===== src/rtl/mode_select.sv =====
// Debounced board-switch mode selector: synchronises and debounces the switch
// code, then applies a valid new mode only at the start of a video frame.
module mode_select #(
    parameter int DEBOUNCE_CYCLES = 250000,
    parameter int MAX_MODE        = 4
) (
    input  logic       clock,
    input  logic       reset,
    input  logic [2:0] chaves,
    input  logic       vsync,
    output logic [2:0] modo,
    output logic       mudou,
    output logic       erro
);

    localparam int             CNT_W    = (DEBOUNCE_CYCLES > 1) ? $clog2(DEBOUNCE_CYCLES) : 1;
    localparam logic [CNT_W-1:0] CNT_MAX  = CNT_W'(DEBOUNCE_CYCLES - 1);
    localparam logic [2:0]     MAX_CODE = 3'(MAX_MODE);

    typedef enum logic [1:0] {
        ESTAVEL  = 2'd0,
        PENDENTE = 2'd1,
        APLICA   = 2'd2
    } state_t;

    logic [2:0]       sync_d;
    logic [2:0]       sync_q;
    logic [2:0]       candidate;
    logic [CNT_W-1:0] cnt;
    logic [2:0]       estavel;
    logic             vsync_reg;
    logic             vs_fall;
    state_t           state_reg;

    always_ff @(posedge clock or negedge reset) begin
        if (!reset) begin
            sync_d <= '0;
            sync_q <= '0;
        end else begin
            sync_d <= chaves;
            sync_q <= sync_d;
        end
    end

    // Any change of the synchronised value restarts the stability count;
    // once saturated, the counter parks and estavel simply tracks candidate.
    always_ff @(posedge clock or negedge reset) begin
        if (!reset) begin
            candidate <= '0;
            cnt       <= '0;
            estavel   <= '0;
        end else if (sync_q != candidate) begin
            candidate <= sync_q;
            cnt       <= '0;
        end else if (cnt != CNT_MAX) begin
            cnt <= cnt + CNT_W'(1);
        end else begin
            estavel <= candidate;
        end
    end

    assign erro = (estavel > MAX_CODE);

    always_ff @(posedge clock or negedge reset) begin
        if (!reset) begin
            vsync_reg <= 1'b1;
        end else begin
            vsync_reg <= vsync;
        end
    end

    assign vs_fall = vsync_reg & ~vsync;

    // modo and mudou are loaded on the edge entering APLICA, so both show
    // their new values during the APLICA cycle itself.
    always_ff @(posedge clock or negedge reset) begin
        if (!reset) begin
            state_reg <= ESTAVEL;
            modo      <= '0;
            mudou     <= 1'b0;
        end else begin
            case (state_reg)
                ESTAVEL: begin
                    mudou <= 1'b0;
                    if (estavel != modo && !erro) begin
                        state_reg <= PENDENTE;
                    end
                end
                PENDENTE: begin
                    if (estavel == modo || erro) begin
                        state_reg <= ESTAVEL;
                    end else if (vs_fall) begin
                        state_reg <= APLICA;
                        modo      <= estavel;
                        mudou     <= 1'b1;
                    end
                end
                APLICA: begin
                    mudou     <= 1'b0;
                    state_reg <= ESTAVEL;
                end
                default: begin
                    mudou     <= 1'b0;
                    state_reg <= ESTAVEL;
                end
            endcase
        end
    end

endmodule


===== config.mk =====
export PLATFORM = asap7
export DESIGN_NAME = mode_select
export DESIGN_NICKNAME = d
export VERILOG_FILES = /design/src/rtl/mode_select.sv
export SDC_FILE = /design/constraint.sdc
export NUM_CORES = 1
export LEC_CHECK = 0
export BUFFER_PORTS_ARGS = -buffer_cell BUFx2_ASAP7_75t_R
export CORE_MARGIN = 1
export CORE_UTILIZATION = 45
export CORNER = BC
export DETAILED_ROUTE_END_ITERATION = 8
export PLACE_DENSITY_LB_ADDON = 0.1
export SLEW_MARGIN = 10
export SYNTH_ARGS = -nofsm -noshare
export SYNTH_HDL_FRONTEND = slang
export SYNTH_SLANG_ARGS = --single-unit
export TNS_END_PERCENT = 50

===== constraint.sdc =====
# times in ps, capacitances in fF
create_clock -name clock -period 220 [get_ports clock]
set_input_delay 11 -clock clock [delete_from_list [all_inputs] [get_ports clock]]
set_output_delay 11 -clock clock [all_outputs]
set_load 5 [all_outputs]

==> qor.csv, run 1 <==
stage,metric,value,unit
timing,final period demand of the worst path,212.9,ps
floorplan,Die Width,9.355,um
place,IO buf count,10,
layout,"Most flops, register",cnt,
worst_setup_path,crit path max fanout,5,
timing,Final Max Slew Viols,0,
timing,final worst path period share,0.9676,
routing,routed wire length,360,um
place,DP Worst Slack,12.52,ps
floorplan,IO Pins,11,
worst_setup_path,worst-path cell chain,OR3x2 > OR4x2 > OR5x1 > XOR2x2 > AND2x4,
floorplan,die area,87.52,um2
timing,# setup viols final,0,
synth,adder-cell share of the synthesized area,0,
worst_setup_path,reg2reg start,cnt[6],
routing,via count,1443,
power,LEAKAGE,14.63,nW
place,placed cell area,28.68,um2
worst_setup_path,Max stage delay on crit path,52,ps
worst_setup_path,Reg2Reg Depth,5,
routing,DR pass1 iterations,2,
layout,Largest register FFs,18,
worst_setup_path,critical path required time,248,ps
global_routing,largest net degree at the start of global routing,38,
worst_setup_path,slowest CP cell,DFFASRHQNx1,
job,max-cap violations,0,
global_routing,GRT Total Usage,0.05506,
layout,NumNets Final,226,
synth,complex-gate fraction of the synthesized area,0.06587,
routing,"antenna viol nets, final",0,
timing,Hold WS,-1.803,ps
synth,synthesized flop and latch total,37,
worst_setup_path,WP buf/inv,0,
synth,"Seq/Total Area, Yosys",0.5760,
worst_setup_path,"CP delay by family, top",simple AND/OR/NAND/NOR gates,
layout,Non-Filler Instances,273,
worst_setup_path,CP Launch Type,register,
floorplan,Initial Util,0.4758,
routing,1st-iter DRT viols,23,
worst_setup_path,worst reg2reg path endpoint,cnt[15],
clock_network,clock transition at the registers of the reported paths,28,ps
layout,area of the multi-input gates,9.127,um2
clock_network,H-Tree Depth,2,
synth,warnings from Yosys,1,
routing,DRC,0,
power,peak supply drop,0.002596,V
timing,slew at the pin closest to its max-slew limit,124.0,ps
status,violated checks,hold timing,
floorplan,Core Box Area,51.18,um2
clock_network,cts repair resizes,0,
clock_network,CTS tree,done,
status,status,"finished, violations left",
layout,fin util,0.5923,
clock_network,clock sinks,37,
synth,syn avg cell area,0.1656,um2
timing,Fin. Hold Viols,8,
floorplan,Die Ht,9.355,um
hold_path,hold crit path type,in -> async,
clock_network,worst skew pair latency,39,ps
synth,Yosys cell types,27,
timing,setup TNS,0,ps
clock_network,CTS root buffer,BUFx2,
place,dpl cells,251,
layout,"commonest non-fill, non-tap cells in the layout","DFFASRHQNx1 (37), TIEHIx1 (37), BUFx2 (29)",
layout,area of all placed cells without fillers,30.31,um2
layout,FILL cells,278,
layout,diode count,0,
place,post-DP HPWL,258.1,um
synth,post-synthesis xor/xnor area fraction,0.06587,
synth,post-synthesis simple-gate area fraction,0.2431,
synth,"Cell Area, Synth",24.35,um2
worst_setup_path,WP data arrival,241,ps
timing,RSZ-0062 raised after global routing,false,
power,power after layout,0.3233,mW
synth,Mapped Cells,147,
synth,largest family of logic cells by synthesized area,simple AND/OR/NAND/NOR gates,
global_routing,gr ovfl total,0,
timing,fmax,4698,MHz
layout,Area Growth Syn to Fin,24.49,%
timing,Fin Clk Skew,3.885,ps
floorplan,Rows,26,
worst_setup_path,CP endpoint kind,register,
global_routing,vias in the first global route,1439,
routing,vias per cell,5.286,
place,RD Place Congestion,0.5648,
global_routing,global-route wire length before repair,611,um
layout,Reg area,14.03,um2
power,power per cell area,10670,nW/um2
timing,Rel. slew slack,0.6126,
clock_network,CTS Buffer Depth,2,
layout,share of cells above drive strength 1,0.3529,
routing,Avg WL per Cell,1.319,um
timing,Final WS setup,7.125,ps
worst_setup_path,R2R Setup Slk,7,ps
worst_setup_path,crit path kind,reg -> reg,
clock_network,CTS Buf Count,5,
what timing repair did:
action / 4_1_cts / 5_1_grt
setup buffers: 0 / 0
hold buffers: 13 / 1
endpoints found under the hold margin: 40 / 1
routing by layer:
metal,GRT usage,vias up,wire length [um]
M1,-,588,-
M6,0,0,0
M5,0.01664,0,7
M7,0,-,0
M4,0.02579,9,24
M2,0.1165,805,145
M3,0.1105,41,182
worst max path at each step:
stage | start | end | depth (start not counted)
2_1_floorplan | cnt[4] | cnt[15] | 6
3_3_place_gp | cnt[6] | cnt[15] | 5
3_5_place_dp | cnt[6] | cnt[15] | 5
4_1_cts | cnt[6] | cnt[15] | 5
5_1_grt | cnt[6] | cnt[15] | 5
6_report | cnt[6] | cnt[15] | 5
layout make-up:
| type | instances | area share |
|---|---|---|
| clock buffers | 5 | 0.01203 |
| clock inverters | 3 | 0.008177 |
| inverters | 18 | 0.02597 |
| multi-input cells | 87 | 0.3011 |
| flip-flops and latches | 37 | 0.4627 |
| well taps | 52 | 0.05002 |
| tie cells | 37 | 0.05339 |
| repair buffers | 34 | 0.08658 |
synthesized netlist by cell type:
cell type,number,area (um2)
AND2x2,6,0.5249
AND2x4,1,0.1458
AND3x1,14,1.225
AND3x2,1,0.1021
AND4x1,1,0.1021
AND4x2,1,0.1166
AO21x1,2,0.1750
AOI211x1,2,0.3499
BUFx2,3,0.2187
BUFx6f,1,0.1458
DFFASRHQNx1,37,14.03
INVx1,18,0.7873
NAND2x1,18,1.575
NOR2x1,1,0.08748
OA211x2,1,0.1166
OA21x2,6,0.6124
OAI21x1,3,0.3499
OR2x2,3,0.2624
OR3x1,7,0.6124
OR3x2,1,0.1021
OR3x4,2,0.2624
OR4x1,1,0.1021
OR4x2,4,0.4666
OR5x1,2,0.2333
TIEHIx1,1,0.04374
XNOR2x2,5,0.8019
XOR2x2,5,0.8019
logic make-up (layout without fill, tap and decap cells):
family	Yosys count	count (layout)
DFF	37	37
other	1	37
AOI/OAI and AO/OA	14	14
and+or+nand+nor	63	63
xor gates and xnor gates	10	10
buffers and inverters	22	60
worst register-to-register path: stages (launching register included):
cell and delay, ps:
DFFASRHQNx1 52, OR3x2 32, OR4x2 34, OR5x1 41, XOR2x2 29, AND2x4 13
where the power goes:
part,switching [mW],total (mW),internal [mW]
Combinational,0.0187,0.0316,0.0129
Sequential,0.00255,0.160,0.157
Clock,0.0920,0.132,0.0400
Total,0.113,0.323,0.210
Power figures use the tool's default switching activity.
==> inputs of run 2 (changes only) <==
==> constraint.sdc (replaced) <==
# times in ps, capacitances in fF
create_clock -name clock -period 220 [get_ports clock]
set_input_delay 22 -clock clock [delete_from_list [all_inputs] [get_ports clock]]
set_output_delay 22 -clock clock [all_outputs]
set_load 5 [all_outputs]
==> run 2 against run 1 <==
The flow now finishes without violations. Die area stayed put. Total power is 0.34% lower. Sequential share of layout area is 0.22 points higher. Non-clock buffer count is 2 lower.
==> qor.csv, run 2 (synthesis results as in run 1) <==
stage,metric,value,unit,change
clock_network,CTS Buffer Depth,2,,unchanged
timing,setup TNS,0,ps,unchanged
clock_network,worst skew pair latency,39,ps,about the same
timing,Final Max Slew Viols,0,,unchanged
layout,fin util,0.5895,,was 0.5923
power,power after layout,0.3222,mW,was 0.3233 mW
clock_network,CTS tree,done,,unchanged
floorplan,Core Box Area,51.18,um2,unchanged
place,placed cell area,28.68,um2,unchanged
layout,"Most flops, register",cnt,,unchanged
global_routing,M4 Use GR,0.02719,,was 0.02579
clock_network,cts repair resizes,0,,unchanged
timing,final worst path period share,0.9660,,was 0.9676
routing,DRC,0,,unchanged
clock_network,CTS root buffer,BUFx2,,unchanged
power,peak supply drop,0.002580,V,was 0.002596 V
place,post-DP HPWL,258.1,um,unchanged
power,LEAKAGE,14.54,nW,was 14.63 nW
timing,Rel. slew slack,0.6108,,was 0.6126
worst_setup_path,CP endpoint kind,register,,unchanged
clock_network,CTS Buf Count,5,,unchanged
global_routing,vias in the first global route,1413,,"was 1,439"
worst_setup_path,"CP delay by family, top",simple AND/OR/NAND/NOR gates,,unchanged
timing,Fin Clk Skew,4.070,ps,was 3.885 ps
routing,1st-iter DRT viols,24,,was 23
floorplan,Rows,26,,unchanged
status,status,completed,,"was finished, violations left"
worst_setup_path,crit path kind,reg -> reg,,unchanged
routing,DR pass1 iterations,2,,unchanged
routing,via count,1443,,unchanged
global_routing,GR peak layer,M2,,unchanged
place,RD Place Congestion,0.5648,,unchanged
layout,share of cells above drive strength 1,0.3470,,was 0.3529
worst_setup_path,Max stage delay on crit path,52,ps,about the same
layout,area of all placed cells without fillers,30.17,um2,was 30.31 um2
worst_setup_path,crit path max fanout,5,,unchanged
floorplan,Initial Util,0.4758,,unchanged
clock_network,clock sinks,37,,unchanged
routing,"antenna viol nets, final",0,,unchanged
timing,Final WS setup,7.476,ps,was 7.125 ps
layout,NumNets Final,224,,was 226
hold_path,hold crit path type,in -> reg,,was in -> async
timing,final period demand of the worst path,212.5,ps,was 212.9 ps
power,power per cell area,10680,nW/um2,"was 10,670 nW/um2"
timing,RSZ-0062 raised after global routing,false,,unchanged
place,IO buf count,10,,unchanged
timing,# setup viols final,0,,unchanged
global_routing,gr ovfl total,0,,unchanged
floorplan,Die Width,9.355,um,unchanged
global_routing,global routing usage on M2,0.1143,,was 0.1165
place,DP Worst Slack,12.52,ps,unchanged
timing,Fin. Hold Viols,0,,was 8
clock_network,cts hold-fix bufs,8,,was 13
layout,"commonest non-fill, non-tap cells in the layout","DFFASRHQNx1 (37), TIEHIx1 (37), BUFx2 (27)",,"was DFFASRHQNx1 (37), TIEHIx1 (37), BUFx2 (29)"
floorplan,Die Ht,9.355,um,unchanged
floorplan,IO Pins,11,,unchanged
worst_setup_path,WP buf/inv,0,,unchanged
clock_network,clock transition at the registers of the reported paths,28,ps,about the same
layout,Largest register FFs,18,,unchanged
global_routing,M3 global-route usage,0.1091,,was 0.1105
clock_network,H-Tree Depth,2,,unchanged
timing,fmax,4705,MHz,was 4698 MHz
routing,routed wire length,359,um,was 360 um
clock_network,Post-CTS Setup Bufs,0,,unchanged
routing,Avg WL per Cell,1.325,um,was 1.319 um
job,max-cap violations,0,,unchanged
worst_setup_path,CP Launch Type,register,,unchanged
worst_setup_path,WP data arrival,240,ps,was 241 ps
floorplan,die area,87.52,um2,unchanged
routing,vias per cell,5.325,,was 5.286
layout,Area Growth Syn to Fin,23.89,%,was 24.49%
global_routing,GRT Total Usage,0.05456,,was 0.05506
layout,diode count,0,,unchanged
global_routing,global-route wire length before repair,607,um,was 611 um
worst_setup_path,critical path required time,248,ps,about the same
worst_setup_path,slowest CP cell,DFFASRHQNx1,,unchanged
worst_setup_path,worst-path cell chain,OR3x2 > OR4x2 > OR5x1 > XOR2x2 > AND2x4,,unchanged
global_routing,largest net degree at the start of global routing,38,,unchanged
timing,slew at the pin closest to its max-slew limit,124.5,ps,was 124.0 ps
==> run 2: cell types whose count changed in the layout (fill, tap and decap cells not counted) <==
cell   change
BUFx2      -2
==> run 2: power by group <==
part / switching, mW / internal [mW] / leakage [nW]
registers: 0.00255 / 0.157 / 3.87
logic: 0.0185 / 0.0123 / 10.3
clock network: 0.0917 / 0.0399 / 0.397
total: 0.113 / 0.209 / 14.5
==> run 2: final timing paths <==
path | from | end | slack [ps] | cells after the start
setup / recovery | cnt[6] | cnt[15] | 7 | 5
hold / removal | vsync | vsync_reg | 4 | 3
setup reg to reg | cnt[6] | cnt[15] | 7 | 5
hold reg to reg | sync_d[2] | sync_q[2] | 32 | 1
max in group asynchronous | reset | vsync_reg | 164 | 2
min in group asynchronous | reset | cnt[13] | 9 | 2
==> run 2: metal layers <==
layer	up-vias	routed length, um
M7	-	0
M6	0	0
M5	0	7
M4	9	24
M3	42	181
M2	808	147
M1	584	-
==> run 2: worst min-delay path: stages <==
cell and delay, ps:
BUFx2 11, BUFx2 13, BUFx2 13
==> run 2: per-stage QoR <==
stage               hold slack, ps  cells
global route                 1.360    271
CTS                         0.8233    267
detailed placement           23.13    251
finish                       3.918    271
floorplan                   -3.792    183
global placement             23.16    251
==> run 2: area by class of cell <==
type                       count  area, um2
timing repair buffer          32      2.479
fill                         279      21.01
tap                           52      1.516
tie                           37      1.618
clock buffer                   5     0.3645
clock inverter                 3     0.2479
sequential                    37      14.03
inverter                      18     0.7873
multi-input combinational     87      9.127
==> inputs of run 3 (changes only) <==
--- a/config.mk
+++ b/config.mk
@@ -10,6 +10,7 @@
 export CORE_UTILIZATION = 45
 export CORNER = BC
 export DETAILED_ROUTE_END_ITERATION = 8
+export GPL_TIMING_DRIVEN = 0
 export PLACE_DENSITY_LB_ADDON = 0.1
 export SLEW_MARGIN = 10
 export SYNTH_ARGS = -nofsm -noshare
==> run 3 against run 2 <==
Clock skew down 0.58 ps. Worst hold slack worse by 1.0 ps. Global-route usage shrank 0.17 points. Final cell count shrank 3.3%. Combinational power decreased by 8.1%. Clock-buffer cell count rose by 1. Non-clock buffer count is 9 lower. Critical path type unchanged.
==> qor.csv, run 3 (synthesis results as in run 1) <==
stage,metric,value,unit,change
routing,routed wire length,342,um,was 359 um
routing,WL M4,22,um,was 24 um
power,LEAKAGE,13.74,nW,was 14.54 nW
global_routing,vias in the first global route,1353,,"was 1,413"
routing,M3 routed WL,174,um,was 181 um
clock_network,CTS tree,done,,unchanged
layout,"Most flops, register",cnt,,unchanged
routing,Avg WL per Cell,1.305,um,was 1.325 um
worst_setup_path,crit path max fanout,6,,was 5
timing,Fin. Hold Viols,0,,unchanged
clock_network,CTS Buffer Depth,2,,unchanged
layout,diode count,0,,unchanged
worst_setup_path,Max stage delay on crit path,45,ps,was 52 ps
worst_setup_path,crit path kind,reg -> reg,,unchanged
routing,vias per cell,5.485,,was 5.325
power,Comb pwr share,0.083,,was 0.096
global_routing,GRT Total Usage,0.05286,,was 0.05456
timing,final period demand of the worst path,215.7,ps,was 212.5 ps
routing,WL M2,138,um,was 147 um
worst_setup_path,WP data arrival,241,ps,was 240 ps
clock_network,clock sinks,37,,unchanged
place,post-DP HPWL,248,um,was 258.1 um
global_routing,global-route wire length before repair,596,um,was 607 um
layout,share of cells above drive strength 1,0.3190,,was 0.3470
status,status,completed,,unchanged
layout,NumNets Final,215,,was 224
worst_setup_path,CP endpoint kind,register,,unchanged
place,DP Worst Slack,-5.972,ps,was 12.52 ps
hold_path,hold crit path type,in -> async,,was in -> reg
clock_network,H-Tree Depth,2,,unchanged
layout,Reg area,14.03,um2,unchanged
clock_network,clock transition at the registers of the reported paths,24,ps,was 28 ps
timing,slew at the pin closest to its max-slew limit,122.3,ps,was 124.5 ps
worst_setup_path,worst reg2reg path endpoint,cnt[14],,was cnt[15]
global_routing,largest net degree at the start of global routing,38,,unchanged
power,Pint,0.2341,mW,was 0.2095 mW
worst_setup_path,Reg2Reg Depth,7,,was 5
power,power per cell area,11520,nW/um2,"was 10,680 nW/um2"
floorplan,Die Ht,9.355,um,unchanged
layout,fin util,0.5781,,was 0.5895
floorplan,IO Pins,11,,unchanged
timing,Final Max Slew Viols,0,,unchanged
job,max-cap violations,0,,unchanged
floorplan,Rows,26,,unchanged
place,RD Place Congestion,0.5707,,was 0.5648
layout,area of the multi-input gates,9.127,um2,unchanged
layout,FILL cells,275,,was 279
layout,Area Growth Syn to Fin,21.49,%,was 23.89%
worst_setup_path,Worst path most repeated cell,OR4x2,,
layout,"commonest non-fill, non-tap cells in the layout","DFFASRHQNx1 (37), TIEHIx1 (37), BUFx2 (26)",,"was DFFASRHQNx1 (37), TIEHIx1 (37), BUFx2 (27)"
timing,Fin Clk Skew,3.493,ps,was 4.070 ps
clock_network,cts repair resizes,0,,unchanged
layout,Largest register FFs,18,,unchanged
clock_network,CTS Buf Count,5,,unchanged
floorplan,Initial Util,0.4758,,unchanged
timing,RSZ-0062 raised after global routing,true,,was false
timing,Final WS setup,4.261,ps,was 7.476 ps
timing,# setup viols final,0,,unchanged
timing,fmax,4635,MHz,was 4705 MHz
worst_setup_path,worst-path cell chain,BUFx6f > OR3x2 > OR4x2 > BUFx3 > OR4x2 > NAND2x1 > AND3x1,,was OR3x2 > OR4x2 > OR5x1 > XOR2x2 > AND2x4
clock_network,CTS root buffer,BUFx2,,unchanged
timing,setup TNS,0,ps,unchanged
power,Sequential Power Share,0.471,,was 0.496
worst_setup_path,critical path required time,246,ps,was 248 ps
floorplan,Core Box Area,51.18,um2,unchanged
power,Switching Share,0.3128,,was 0.3498
timing,final worst path period share,0.9806,,was 0.9660
floorplan,Die Width,9.355,um,unchanged
floorplan,die area,87.52,um2,unchanged
global_routing,gr ovfl total,0,,unchanged
routing,1st-iter DRT viols,27,,was 24
worst_setup_path,CP Launch Type,register,,unchanged
power,Net Sw Power,0.1066,mW,was 0.1127 mW
worst_setup_path,reg2reg start,cnt[4],,was cnt[6]
routing,DRC,0,,unchanged
clock_network,worst skew pair latency,39,ps,about the same
routing,via count,1437,,"was 1,443"
worst_setup_path,R2R Setup Slk,4,ps,was 7 ps
routing,"antenna viol nets, final",0,,unchanged
worst_setup_path,slowest CP cell,DFFASRHQNx1,,unchanged
timing,Rel. slew slack,0.6179,,was 0.6108
power,clock power share,0.446,,was 0.408
routing,DR pass1 iterations,4,,was 2
power,peak supply drop,0.002571,V,was 0.002580 V
place,IO buf count,10,,unchanged
run 3: cell count changes in the layout (fill, tap and decap cells not counted):
cell    before  now
INVx5        1    0
BUFx2       27   26
BUFx12       0    1
BUFx6f       0    1
BUFx3       10    1
run 3: power by group through the flow:
stage / combinational (mW) / sequential, mW / clock, mW
after global routing: 0.0301 / 0.161 / 0.162
after detailed placement: 0.0250 / 0.165 / 0
after CTS: 0.0281 / 0.160 / 0.154
after floorplan: 0.0171 / 0.165 / 0
after global placement: 0.0247 / 0.165 / 0
final: 0.0283 / 0.160 / 0.152
run 3: timing repair:
item | CTS | global route
setup endpoints to repair | 1 | 2
hold buffers | 8 | 0
setup buffers | 1 | 0
gates cloned | 0 | 0
hold endpoints to repair | 4 | 0
pin swaps | 3 | 1
run 3: cell type report:
cell class              instances  area share
flip-flops and latches         37      0.4741
clock buffers                   6     0.02021
well taps                      52     0.05126
multi-input cells              87      0.3085
clock inverters                 2    0.004929
plain buffers                   4     0.01232
repair buffers                 19     0.04731
tie cells                      37     0.05471
inverters                      18     0.02661
run 3: worst max-delay path by stage:
| stage | from | endpoint | slack [ps] | cells past startpoint |
|---|---|---|---|---|
| after floorplan | cnt[4] | cnt[15] | 2 | 6 |
| after global placement | cnt[4] | cnt[15] | -5 | 6 |
| after detailed placement | cnt[4] | cnt[15] | -6 | 6 |
| after CTS | cnt[4] | cnt[15] | 1 | 6 |
| after global routing | cnt[4] | cnt[14] | -0.3 | 7 |
| final | cnt[4] | cnt[14] | 4 | 7 |
run 3: worst max-delay path: cells and delay by family, from the launching register on:
family | cells | cell delay, ps
AND/OR/NAND/NOR | 5 | 122
flip-flops | 1 | 45
buffers and inverters | 2 | 35
run 3: per-stage QoR:
stage	power, mW	cell area [um2]	cells	hold slack [ps]
2_1_floorplan	0.1822	25.92	183	-3.792
3_3_place_gp	0.1901	28.17	245	23.18
3_5_place_dp	0.1904	28.17	245	23.12
4_1_cts	0.3427	29.58	262	1.806
5_1_grt	0.3527	29.58	262	0.01069
6_report	0.3407	29.58	262	2.915
run 3: routing by layer:
layer | vias up | part of all wire | GRT usage
M5 | 0 | 0.018 | 0.01322
M2 | 800 | 0.40 | 0.1182
M7 | - | 0 | 0
M6 | 0 | 0 | 0
M1 | 566 | - | -
M4 | 9 | 0.064 | 0.02297
M3 | 62 | 0.51 | 0.1044
